[src/rtl/fifo_pkg.sv]
// Shared defaults and sizing helper for the parameterised synchronous FIFO.
package fifo_pkg;

    localparam int DEF_DATA_W = 8;
    localparam int DEF_ADDR_W = 4;

    // Smallest n with 2**n >= value; lets users derive ADDR_W from a word depth.
    function automatic int clog2(input int value);
        int n;
        n = 0;
        while ((1 << n) < value) begin
            n = n + 1;
        end
        return n;
    endfunction

endpackage

[src/rtl/fifo_ram.sv]
// Simple dual-port storage: one synchronous write port, one asynchronous read port.
module fifo_ram
    import fifo_pkg::*;
#(
    parameter int DATA_W = DEF_DATA_W,
    parameter int ADDR_W = DEF_ADDR_W
) (
    input  logic              clk,
    input  logic              i_we,
    input  logic [ADDR_W-1:0] i_waddr,
    input  logic [DATA_W-1:0] i_wdata,
    input  logic [ADDR_W-1:0] i_raddr,
    output logic [DATA_W-1:0] o_rdata
);

    localparam int DEPTH = 1 << ADDR_W;

    logic [DATA_W-1:0] r_mem [DEPTH];

    always_ff @(posedge clk) begin
        if (i_we) begin
            r_mem[i_waddr] <= i_wdata;
        end
    end

    // Combinational read keeps the FIFO show-ahead without an extra cycle.
    assign o_rdata = r_mem[i_raddr];

endmodule

[src/rtl/param_sync_fifo.sv]
// Single-clock show-ahead FIFO with threshold flags, flush and sticky error flags.
module param_sync_fifo
    import fifo_pkg::*;
#(
    parameter int DATA_W   = DEF_DATA_W,
    parameter int ADDR_W   = DEF_ADDR_W,
    parameter int AF_LEVEL = (1 << ADDR_W) - 2,
    parameter int AE_LEVEL = 1
) (
    input  logic              clk,
    input  logic              reset,
    input  logic [DATA_W-1:0] i_din,
    input  logic              i_we,
    input  logic              i_re,
    input  logic              i_flush,
    input  logic              i_err_clr,
    output logic [DATA_W-1:0] o_dout,
    output logic [ADDR_W:0]   o_count,
    output logic              o_empty,
    output logic              o_full,
    output logic              o_almost_empty,
    output logic              o_almost_full,
    output logic              o_overflow,
    output logic              o_underflow
);

    localparam logic [ADDR_W:0] LP_DEPTH = (ADDR_W+1)'(1 << ADDR_W);
    localparam logic [ADDR_W:0] LP_AF    = (ADDR_W+1)'(AF_LEVEL);
    localparam logic [ADDR_W:0] LP_AE    = (ADDR_W+1)'(AE_LEVEL);

    logic [ADDR_W-1:0] r_head;
    logic [ADDR_W-1:0] r_tail;
    logic [ADDR_W:0]   r_count;
    logic              r_overflow;
    logic              r_underflow;

    logic w_empty;
    logic w_full;
    logic w_rd_ok;
    logic w_wr_ok;
    logic w_ram_we;

    assign w_empty = (r_count == '0);
    assign w_full  = (r_count == LP_DEPTH);

    // A write into a full FIFO still fits when the same cycle frees a slot.
    assign w_rd_ok  = i_re & ~w_empty;
    assign w_wr_ok  = i_we & (~w_full | w_rd_ok);
    assign w_ram_we = w_wr_ok & ~i_flush & ~reset;

    fifo_ram #(
        .DATA_W (DATA_W),
        .ADDR_W (ADDR_W)
    ) u_ram (
        .clk     (clk),
        .i_we    (w_ram_we),
        .i_waddr (r_tail),
        .i_wdata (i_din),
        .i_raddr (r_head),
        .o_rdata (o_dout)
    );

    always_ff @(posedge clk) begin
        if (reset) begin
            r_head      <= '0;
            r_tail      <= '0;
            r_count     <= '0;
            r_overflow  <= 1'b0;
            r_underflow <= 1'b0;
        end else if (i_flush) begin
            r_head  <= '0;
            r_tail  <= '0;
            r_count <= '0;
            if (i_err_clr) begin
                r_overflow  <= 1'b0;
                r_underflow <= 1'b0;
            end
        end else begin
            if (w_rd_ok) begin
                r_head <= r_head + 1'b1;
            end
            if (w_wr_ok) begin
                r_tail <= r_tail + 1'b1;
            end
            case ({w_wr_ok, w_rd_ok})
                2'b10:   r_count <= r_count + 1'b1;
                2'b01:   r_count <= r_count - 1'b1;
                default: r_count <= r_count;
            endcase
            // A fresh error outranks a same-cycle clear.
            if (i_we & ~w_wr_ok) begin
                r_overflow <= 1'b1;
            end else if (i_err_clr) begin
                r_overflow <= 1'b0;
            end
            if (i_re & w_empty) begin
                r_underflow <= 1'b1;
            end else if (i_err_clr) begin
                r_underflow <= 1'b0;
            end
        end
    end

    assign o_count        = r_count;
    assign o_empty        = w_empty;
    assign o_full         = w_full;
    assign o_almost_empty = (r_count <= LP_AE);
    assign o_almost_full  = (r_count >= LP_AF);
    assign o_overflow     = r_overflow;
    assign o_underflow    = r_underflow;

endmodule

[config.mk]
export PLATFORM = asap7
export DESIGN_NAME = param_sync_fifo
export DESIGN_NICKNAME = d
export VERILOG_FILES = /design/src/rtl/fifo_pkg.sv /design/src/rtl/fifo_ram.sv /design/src/rtl/param_sync_fifo.sv
export SDC_FILE = /design/constraint.sdc
export NUM_CORES = 1
export LEC_CHECK = 0
export BUFFER_PORTS_ARGS = -buffer_cell BUFx4_ASAP7_75t_R
export CELL_PAD_IN_SITES_DETAIL_PLACEMENT = 0
export CELL_PAD_IN_SITES_GLOBAL_PLACEMENT = 1
export CORE_AREA = 1 1 16.3 16.5
export CORNER = BC
export CTS_CLUSTER_DIAMETER = 20
export CTS_CLUSTER_SIZE = 30
export DETAILED_ROUTE_END_ITERATION = 7
export DIE_AREA = 0 0 17.3 17.5
export GPL_TIMING_DRIVEN = 0
export PLACE_DENSITY = 0.86
export SLEW_MARGIN = 20
export SYNTH_ARGS = -nofsm -noshare
export SYNTH_HDL_FRONTEND = slang
export SYNTH_SLANG_ARGS = --single-unit
[constraint.sdc]
# times in ps, capacitances in fF
create_clock -name clk -period 250 [get_ports clk]
set_input_delay 12.5 -clock clk [delete_from_list [all_inputs] [get_ports clk]]
set_output_delay 12.5 -clock clk [all_outputs]
set_load 1 [all_outputs]
Word level (Yosys, flattened, before mapping)
Memories as Yosys holds them, arrays and structs flattened. A register that Yosys moved wholly into a read port is not among the register bits. Cells that the tools add are included.

Register bits after elaboration: 15. Bits in latches: 0. RAM bits: 128. Bits in read-only memories: 0. Bits of input ports: 14. Output and inout port bits: 19. Word-level logic and storage cells: 41. Memories kept: 1.

Memory list: u_ram.r_mem (words 16, width 8, read ports 1, clocked after Yosys merged registers in 1, write ports 1, RTL line fifo_ram.sv:18) `logic [DATA_W-1:0] r_mem [DEPTH];`.

Add/sub/neg operators: 4. Multiply operators: 0. Divide/modulo/power cells: 0. Magnitude comparators: 2. Equality and inequality tests: 3. Shifts and indexed selects: 0. Muxes and demuxes: 11. Bitwise logic cells: 12. Reduce and logical (&&, ||, !) cells: 3.

Operators with widths (number): 5-bit case mux with 2 select lines (1); 4-bit by 1-bit adder with 4-bit output (second input constant) (2); 1-bit 2-to-1 mux (8); 4-bit 2-to-1 mux (2); 1-bit AND (6); 5-bit by 1-bit adder with 5-bit output (second input constant) (1); 5-bit == test (second input constant) (1); 5-bit by 4-bit greater-or-equal comparator with 1-bit output (second input constant) (1); 5-bit by 1-bit less-or-equal comparator with 1-bit output (second input constant) (1); 5-bit zero test (1); 1-bit inverter (5); 5-bit by 1-bit subtractor with 5-bit output (second input constant) (1); 2-bit by 1-bit == test with 1-bit output (second input constant) (1); 2-bit == test (second input constant) (1); 2-bit nonzero test (1); 2-bit OR reduction (1); 1-bit bitwise OR (1).

Longest topological paths before layout
Gate-level depths: netlist of the first run.

Depth in word-level cells: 9. Mapped depth: 9. Gate-level depth less buffers: 7.

Cells and area by module
From an unflattened synthesis of the first run, not the netlist that was laid out.

Cell total of the unflattened synthesis: 809. Area, all modules: 103.897 um2.

Modules (own cells, without submodules): fifo_ram (times used 1, cells an instance 694, area each 90.250 um2, seq. area each 37.325 um2); param_sync_fifo (times used 1, cells an instance 115, area each 13.647 um2, seq. area each 4.374 um2).

Least setup slack after synthesis of the first run
Ideal clock, no wire load.

Kind: register to register. From: register r_count[0], in the netlist o_count[0]. To: memory u_ram.r_mem[13][5] (netlist name). Library setup time: 15.1 ps. Arrival: 208.1 ps. Data required time: 234.9 ps. Setup slack: 26.8 ps. Stages on the path, launching flop included: 10. Path buffers: 4. Clock period less this slack: 223.2 ps. Path through: DFFHQNx1 > AND4x2 > BUFx6f > AO211x2 > BUFx6f > OR5x1 > BUFx6f > BUFx12f > NAND2x1 > OA21x2.

Longest elaborated chain between the ends: 9. Elaborated cells between the ends (all ways): 11. Those cells by class: 1 x eq/ne; 2 x mux; 7 x bitwise; 1 x reduce/logical.

Ends and longest elaborated chain: start, declared (RTL line param_sync_fifo.sv:33) `logic [ADDR_W:0] r_count;`; start signal, assigned (RTL line param_sync_fifo.sv:86) `2'b10: r_count <= r_count + 1'b1;`; start signal, assigned (RTL line param_sync_fifo.sv:87) `2'b01: r_count <= r_count - 1'b1;`; start signal, assigned (RTL line param_sync_fifo.sv:88) `default: r_count <= r_count;`; 5-bit zero test (RTL line param_sync_fifo.sv:43) `assign w_empty = (r_count == '0);`; 1-bit inverter (RTL line param_sync_fifo.sv:47) `assign w_rd_ok = i_re & ~w_empty;`; 1-bit AND (RTL line param_sync_fifo.sv:47); 1-bit bitwise OR * (RTL line param_sync_fifo.sv:48) `assign w_wr_ok = i_we & (~w_full | w_rd_ok);`; 1-bit AND * (RTL line param_sync_fifo.sv:48); 1-bit AND * (2 in a row) (RTL line param_sync_fifo.sv:49) `assign w_ram_we = w_wr_ok & ~i_flush & ~reset;`; 1-bit 2-to-1 mux * (RTL line fifo_ram.sv:21) `if (i_we) begin`; 1-bit 2-to-1 mux (not written as such) * (RTL line fifo_ram.sv:22) `r_mem[i_waddr] <= i_wdata;`; end, declared (RTL line fifo_ram.sv:18).

Every way passes the cells marked *; elsewhere a longest branch is shown, timed or not.

==> results of run 1 <==
## cell type report
class                      count  area, um2
inverter                      75       3.35
tap                          114       3.32
clock inverter                 7      0.612
fill                        1150        114
buffer                        66       7.13
clock buffer                  25       5.53
timing repair buffer          71       6.24
multi-input combinational    527       51.1
sequential                   147       42.9
## cells in the mapped netlist
cell type,n,area [um2]
OA22x2,2,0.292
AO32x1,2,0.233
OR3x4,1,0.131
OAI21x1,9,1.05
BUFx4f,2,0.233
OR5x1,3,0.350
XNOR2x2,6,0.962
INVx2,2,0.117
AND5x2,2,0.583
OA21x2,83,8.47
NOR3x2,1,0.292
AND2x2,11,0.962
OR3x1,31,2.71
NOR2x1,60,5.25
BUFx6f,3,0.437
AO21x1,81,7.09
DFFHQNx1,147,42.9
XOR2x2,2,0.321
INVx1,73,3.19
BUFx2,45,3.28
AOI211x1,1,0.175
AO211x2,1,0.233
BUFx3,15,1.31
OR3x2,1,0.102
OA211x2,57,6.65
AND4x1,4,0.408
BUFx12f,1,0.262
AOI21x1,1,0.117
AND3x1,18,1.57
NAND2x1,137,12.0
AND4x2,1,0.117
OR2x2,12,1.05
## power by group
part | leakage, nW | internal, W | switching (W)
clock network | 5.81 | 0.000644 | 0.000376
logic | 63.8 | 0.000158 | 0.000109
registers | 19.7 | 0.000946 | 0.0000342
## kinds of logic after synthesis
family          Yosys count  share of synthesized area (%)
compound gates          237                           23.6
xor+xnor                  8                           1.25
buf+inv                 141                           8.59
flops                   147                           41.7
simple gates            282                           24.8
## worst max path at each step
stage / to / slack, ps / depth (start not counted)
after floorplan: u_ram.r_mem[13][5]$_DFFE_PP_ / 27 / 9
after global placement: u_ram.r_mem[13][6]$_DFFE_PP_ / 7 / 9
after detailed placement: u_ram.r_mem[13][6]$_DFFE_PP_ / 8 / 9
after CTS: o_dout[2] / -15 / 8
after global routing: o_dout[7] / -23 / 8
final: o_dout[7] / -14 / 8
## worst max-delay path, cell delays in order, from the launching register on
cell	delay, ps
DFFHQNx1	38
BUFx6f	19
BUFx12f	17
BUFx6f	15
OA211x2	24
OR3x1	20
AND3x1	13
AO21x1	17
BUFx4	19
## what timing repair did
item	in CTS	in global routing
endpoints found under the setup margin	8	9
hold buffers	37	0
hold endpoints to repair	55	0
setup buffers	2	0
cloned	1	0
resized for setup	55	8
## metal layers
metal / wire length [um] / part of all wire (%)
M7: 0 / 0
M6: 0 / 0
M2: 973 / 43
M4: 173 / 7.6
M5: 42 / 1.8
M3: 1100 / 48
## sequential cells by signal, indices dropped and copies added (netlist names), named ones only
signal and cells:
o_underflow 1, u_ram.r_mem 128, r_head 4, o_overflow 1, r_tail 4, o_count 5
## through the flow
stage          total power, W  instance area, um2  util [%]  TNS, ps
6_report              0.00227                 120      51.3    -97.5
5_1_grt               0.00231                 120      51.3     -164
2_1_floorplan         0.00119                 103         -        0
3_3_place_gp          0.00125                 109      46.6        0
3_5_place_dp          0.00125                 109      46.6        0
4_1_cts               0.00227                 120      51.2     -116
==> impl_metrics.ini, run 1 <==
[outcome]
status = finished, violations left
violations = negative setup slack

[final_layout]
final_cell_mix = DFFHQNx1, NAND2x1, OA21x2, AO21x1, INVx1
layout-drive-gt1-share_pct = 38.7
final_cells = 1032
finalNetCount = 919
n_antenna_cell = 0
final_common_cell = DFFHQNx1
area_growth_pct = 16.9

[global_route]
gr-max-usage-layer = M2
overflow = 0
grt_usage_pct = 9.21
gr-usage-m3_pct = 18.0
grt_pass1_vias = 6494
grt_use_m4_pct = 1.83
grt_max_degree = 17
globalRoutem2Util_pct = 22.8
grt_pass1_wl_um = 3450

[detailed_routing]
drc = 0
drt-pass1-iter-count = 6
wirelength_um = 2290
ant_nets = 0
viasPerCell = 7.04
wl_per_cell_um = 2.22
first_iter_violations = 176
vias = 7268

[worst_setup_path]
r2r_cells = 9
required_ps = 238
r2r-start = o_count[1]$_SDFFE_PP0P_
path_max_fanout = 10
worstSetupStartpointType = flop
reg2reg_slack_ps = 5
crit_type = reg -> out
critical_path_arrival_ps = 252
cp-end-kind = primary output
rr_endpoint = u_ram.r_mem[13][6]$_DFFE_PP_

[synthesis]
synth_nets = 829
syn_avg_cell_area_um2 = 0.126
ys_types = 32
ys_warn_count = 1
syn_area_um2 = 103
syn_inst = 815
synth_seq_cells = 147
ys_seq_area_share_pct = 41.7

[timing]
slew_headroom_pct = 84.4
hold_viol = 0
slew_violations = 0
tightestPinTransition_ps = 49.8
rsz0062_at_grt = true
whs_ps = 2.63
fmax_mhz = 3780
finalWorstSetupSlack_ps = -14.3
final.min_clock_period_ps = 264
skew_ps = 4.34
finalSetupViolCount = 8
finalCritPeriodShare_pct = 106

[floorplanning]
initial_core_util_pct = 43.9
dieArea_um2 = 303
ios = 33
coreArea_um2 = 234
die_h_um = 17.5
die_w_um = 17.3
fp-row-count = 57

[placement]
port-buffer-count = 31
dp_cells = 960
hpwlAfterDp_um = 1590
place_ws_ps = 8.22
gp_congestion = 0.601

[clock_network]
clkTransAtPathRegs_ps = 13
clockBufferDepth = 2
clk_latency_ps = 63
cts_root_buffer = BUFx4
htreeDepth = 4
numClockSinks = 147
tritoncts = built
numCtsBuffers = 17

[pwr]
power.density_nw_per_um2 = 18900
ir_worst_vdd_mv = 5.35
p_leak_nw = 89.3

[hold_path]
hp-start = i_din[4]
whs_path_depth = 4
hp-class = in -> reg
min_to = u_ram.r_mem[9][4]$_DFFE_PP_

[job]
maxCapViolations = 0
No activity file was read; power rests on OpenSTA's default activity.
==> inputs of run 2 (changes only) <==
--- a/config.mk
+++ b/config.mk
@@ -16,6 +16,7 @@
 export DIE_AREA = 0 0 17.3 17.5
 export GPL_TIMING_DRIVEN = 0
 export PLACE_DENSITY = 0.86
+export SKIP_CTS_REPAIR_TIMING = 1
 export SLEW_MARGIN = 20
 export SYNTH_ARGS = -nofsm -noshare
 export SYNTH_HDL_FRONTEND = slang
==> impl_metrics.ini, run 2 (synthesis results as in run 1) <==
[global_route]
grt_max_degree = 17
grt_pass1_wl_um = 3340
grt_pass1_vias = 6254
grt_usage_pct = 8.92
overflow = 0

[worst_setup_path]
cpMostUsedCell = AO21x1
crit_chain = BUFx6f, BUFx4f, NAND2x1, OA211x2, AO21x1, AO21x1, AO21x1, BUFx4
required_ps = 238
critical_path_arrival_ps = 253
crit_type = reg -> out
reg2reg_slack_ps = 6
cp-end-kind = primary output
r2r-start = o_count[1]$_SDFFE_PP0P_
r2r_cells = 9
crit_slowest_cell = DFFHQNx2
slowest_delay_ps = 52
path_max_fanout = 10
rr_endpoint = u_ram.r_mem[13][6]$_DFFE_PP_
worstSetupStartpointType = flop

[final_layout]
n_antenna_cell = 0
area_growth_pct = 16.1
final_cells = 1024
final_common_cell = DFFHQNx1
largest-register = u_ram.r_mem
layout-drive-gt1-share_pct = 38.1
final_cell_mix = DFFHQNx1, NAND2x1, OA21x2, AO21x1, INVx1
stdcell_area_um2 = 119
finalNetCount = 911
largest_reg_flops = 128

[pwr]
p_leak_nw = 88.1
power.density_nw_per_um2 = 19000
switching_share_pct = 23.0
power_frac_clock_pct = 45.1
ir_worst_vdd_mv = 5.35
p_comb_share_pct = 11.7
p_seq_share_pct = 43.3
intPower_w = 0.00175
switchingPower_w = 0.000521

[hold_path]
hp-start = i_flush
hp-class = in -> reg
whs_path_depth = 4
min_to = r_head[0]$_SDFFE_PP0P_

[placement]
hpwlAfterDp_um = 1590
placed_cell_area_um2 = 109
port-buffer-count = 31
gp_congestion = 0.601
dp_cells = 960

[detailed_routing]
wl_per_cell_um = 2.24
first_iter_violations = 174
drt-pass1-iter-count = 6
wirelength_um = 2300
ant_nets = 0
drc = 0
viasPerCell = 7.11
vias = 7282

[timing]
fmax_mhz = 3770
hold_viol = 0
whs_ps = 2.26
tightestPinTransition_ps = 49.7
rsz0062_at_grt = true
final.min_clock_period_ps = 265
slew_violations = 0
fin_tns_setup_ps = -101
finalSetupViolCount = 8
skew_ps = 4.33
finalCritPeriodShare_pct = 106
finalWorstSetupSlack_ps = -15.2
slew_headroom_pct = 84.5

[floorplanning]
coreArea_um2 = 234
dieArea_um2 = 303
initial_core_util_pct = 43.9
ios = 33
die_h_um = 17.5
die_w_um = 17.3
fp-row-count = 57

[clock_network]
clk_latency_ps = 63
clockBufferDepth = 2
numCtsBuffers = 17
numClockSinks = 147
htreeDepth = 4
clkTransAtPathRegs_ps = 13
cts_root_buffer = BUFx4
tritoncts = built

[outcome]
status = finished, violations left
violations = negative setup slack

[job]
maxCapViolations = 0
==> run 2: cell count changes in the layout (fill, tap and decap cells not counted) <==
cell | before | now
BUFx6f | 12 | 9
BUFx2 | 64 | 59
==> run 2: power groups by stage <==
stage                     clock [W]  combinational, W  sequential (W)
after floorplan                   0          0.000184         0.00100
after global placement            0          0.000243         0.00101
after detailed placement          0          0.000245         0.00101
after CTS                   0.00102          0.000245        0.000980
after global routing        0.00105          0.000275        0.000982
final                       0.00102          0.000264        0.000980
==> run 2: worst max path at each step <==
stage                                  startpoint                            to  slack (ps)  depth (start not counted)
final                                        flop                     o_dout[5]         -15                          8
after floorplan           o_count[0]$_SDFFE_PP0P_  u_ram.r_mem[13][5]$_DFFE_PP_          27                          9
after global placement    o_count[0]$_SDFFE_PP0P_  u_ram.r_mem[13][6]$_DFFE_PP_           7                          9
after global routing                         flop                     o_dout[6]         -23                          8
after CTS                                    flop                     o_dout[2]         -48                          8
after detailed placement  o_count[0]$_SDFFE_PP0P_  u_ram.r_mem[13][6]$_DFFE_PP_           8                          9
==> run 2: critical path: cells and delay by family (launching register included) <==
| family | cells | cell delay [ps] |
|---|---|---|
| buffers and inverters | 3 | 53 |
| flip-flops | 1 | 52 |
| AND/OR/NAND/NOR | 1 | 7 |
| AO/OA/AOI/OAI | 4 | 76 |
==> run 2: metrics by stage <==
stage | utilization, % | total power, W | setup slack, ps
4_1_cts | 49.3 | 0.00225 | -48.0
5_1_grt | 50.9 | 0.00231 | -23.1
3_5_place_dp | 46.6 | 0.00125 | 8.22
3_3_place_gp | 46.6 | 0.00125 | 7.49
2_1_floorplan | - | 0.00119 | 26.8
6_report | 50.9 | 0.00227 | -15.2
==> run 2: cell type report <==
cell class / count / area (um2)
plain buffers: 66 / 6.98
clock buffers: 25 / 5.53
clock inverters: 7 / 0.612
fillers: 1149 / 115
inverters: 75 / 3.35
multi-input cells: 527 / 51.1
flip-flops and latches: 147 / 42.9
well taps: 114 / 3.32
repair buffers: 63 / 5.58
==> run 2: metal layers <==
metal	routed length, um	global-route usage, %	share of wire [%]	up-vias
M7	0	0	0	-
M6	0	0	0	0
M5	43	2.17	1.9	0
M4	198	1.91	8.6	30
M3	1110	17.1	48	408
M2	945	22.4	41	3987
M1	-	-	-	2857
==> inputs of run 3 (changes only) <==
--- a/config.mk
+++ b/config.mk
@@ -17,6 +17,7 @@
 export GPL_TIMING_DRIVEN = 0
 export PLACE_DENSITY = 0.86
 export SKIP_CTS_REPAIR_TIMING = 1
+export SKIP_LAST_GASP = 1
 export SLEW_MARGIN = 20
 export SYNTH_ARGS = -nofsm -noshare
 export SYNTH_HDL_FRONTEND = slang
==> constraint.sdc (replaced) <==
# times in ps, capacitances in fF
create_clock -name clk -period 300 [get_ports clk]
set_input_delay 15 -clock clk [delete_from_list [all_inputs] [get_ports clk]]
set_output_delay 15 -clock clk [all_outputs]
set_load 1 [all_outputs]
==> impl_metrics.ini, run 3 (synthesis results as in run 1) <==
[floorplanning]
die_w_um = 17.3
die_h_um = 17.5
dieArea_um2 = 303
initial_core_util_pct = 43.9
fp-row-count = 57
coreArea_um2 = 234
ios = 33

[final_layout]
layout-drive-gt1-share_pct = 37.6
final_common_cell = DFFHQNx1
n_antenna_cell = 0
stdcell_area_um2 = 118
final_cells = 1022
largest-register = u_ram.r_mem
finalNetCount = 909
area_growth_pct = 14.4
largest_reg_flops = 128
final_cell_mix = DFFHQNx1, NAND2x1, OA21x2, AO21x1, BUFx2

[global_route]
grt_pass1_vias = 6254
grt_pass1_wl_um = 3340
grt_use_m4_pct = 1.91
gr-max-usage-layer = M2
grt_max_degree = 17
globalRoutem2Util_pct = 22.4
grt_usage_pct = 8.92
overflow = 0
gr-usage-m3_pct = 17.1

[pwr]
p_comb_share_pct = 11.4
power.density_nw_per_um2 = 16000
intPower_w = 0.00145
p_seq_share_pct = 43.4
ir_worst_vdd_mv = 4.71
power_frac_clock_pct = 45.2
switching_share_pct = 22.9
p_leak_nw = 83.9
switchingPower_w = 0.000432

[timing]
finalWorstSetupSlack_ps = 8.98
finalCritPeriodShare_pct = 97.0
final.min_clock_period_ps = 291
tightestPinTransition_ps = 49.6
skew_ps = 3.87
finalSetupViolCount = 0
rsz0062_at_grt = false
whs_ps = 4.88
hold_viol = 0
slew_headroom_pct = 84.5
fmax_mhz = 3440
slew_violations = 0

[detailed_routing]
wl_per_cell_um = 2.24
route.layer.m2.wl_um = 960
vias = 7325
first_iter_violations = 153
drc = 0
wl_m4_um = 187
viasPerCell = 7.17
drt-pass1-iter-count = 6
wl_m3_um = 1100
ant_nets = 0
wirelength_um = 2290

[worst_setup_path]
crit_slowest_cell = DFFHQNx1
cp-end-kind = primary output
crit_type = reg -> out
crit_chain = BUFx2, BUFx2, BUFx2, OA211x2, OR3x1, AND3x1, AO21x1, BUFx4
critical_path_arrival_ps = 276
worstSetupStartpointType = flop
required_ps = 285
path_max_fanout = 10
r2r_cells = 9
slowest_delay_ps = 34
cpMostUsedCell = BUFx2

[clock_network]
clk_latency_ps = 63
htreeDepth = 4
cts_root_buffer = BUFx4
numCtsBuffers = 17
clockBufferDepth = 2
clkTransAtPathRegs_ps = 13
numClockSinks = 147
tritoncts = built

[placement]
place_ws_ps = 58.2
hpwlAfterDp_um = 1590
gp_congestion = 0.601
port-buffer-count = 31
placed_cell_area_um2 = 109
dp_cells = 960

[hold_path]
hp-class = in -> reg
whs_path_depth = 4

[outcome]
status = finished clean

[job]
maxCapViolations = 0
==> run 3: layout make-up <==
| type | count | area [um2] |
|---|---|---|
| clock inverters | 7 | 0.612 |
| inverters | 75 | 3.31 |
| flip-flops and latches | 147 | 42.9 |
| repair buffers | 61 | 5.35 |
| multi-input cells | 527 | 51.1 |
| fillers | 1165 | 117 |
| well taps | 114 | 3.32 |
| clock buffers | 25 | 5.53 |
| plain buffers | 66 | 5.55 |
==> run 3: worst max-delay path: cells and delay by family, from the launching register on <==
kind,cells,cell delay [ps]
compound gates,2,43
buf+inv,4,95
flops,1,34
simple gates,2,36
==> run 3: per-stage QoR <==
step                util [%]  total power, W  TNS [ps]
finish                  50.2         0.00188         0
global route            50.2         0.00192         0
CTS                     49.3         0.00187     -1.28
detailed placement      46.6         0.00104         0
global placement        46.6         0.00104         0
floorplan                  -        0.000990         0
==> run 3: power groups by stage <==
stage	Combinational, W	Clock [W]	Sequential, W
2_1_floorplan	0.000153	0	0.000837
3_3_place_gp	0.000203	0	0.000840
3_5_place_dp	0.000204	0	0.000840
4_1_cts	0.000205	0.000853	0.000817
5_1_grt	0.000223	0.000876	0.000818
6_report	0.000215	0.000851	0.000817
==> run 3: path summary, 6_finish.rpt <==
path | slack [ps] | end | from
hold reg to reg | 45 | u_ram.r_mem[7][3]$_DFFE_PP_ | u_ram.r_mem[7][3]$_DFFE_PP_
hold / removal | 5 | r_head[0]$_SDFFE_PP0P_ | i_flush
setup / recovery | 9 | o_dout[4] | flop
setup reg to reg | 56 | u_ram.r_mem[13][6]$_DFFE_PP_ | o_count[0]$_SDFFE_PP0P_
==> run 3: layer usage <==
metal	share of wire (%)	vias to the layer above
M3	48	425
M7	0	-
M2	42	4012
M6	0	0
M4	8.2	35
M5	1.9	0
M1	-	2853
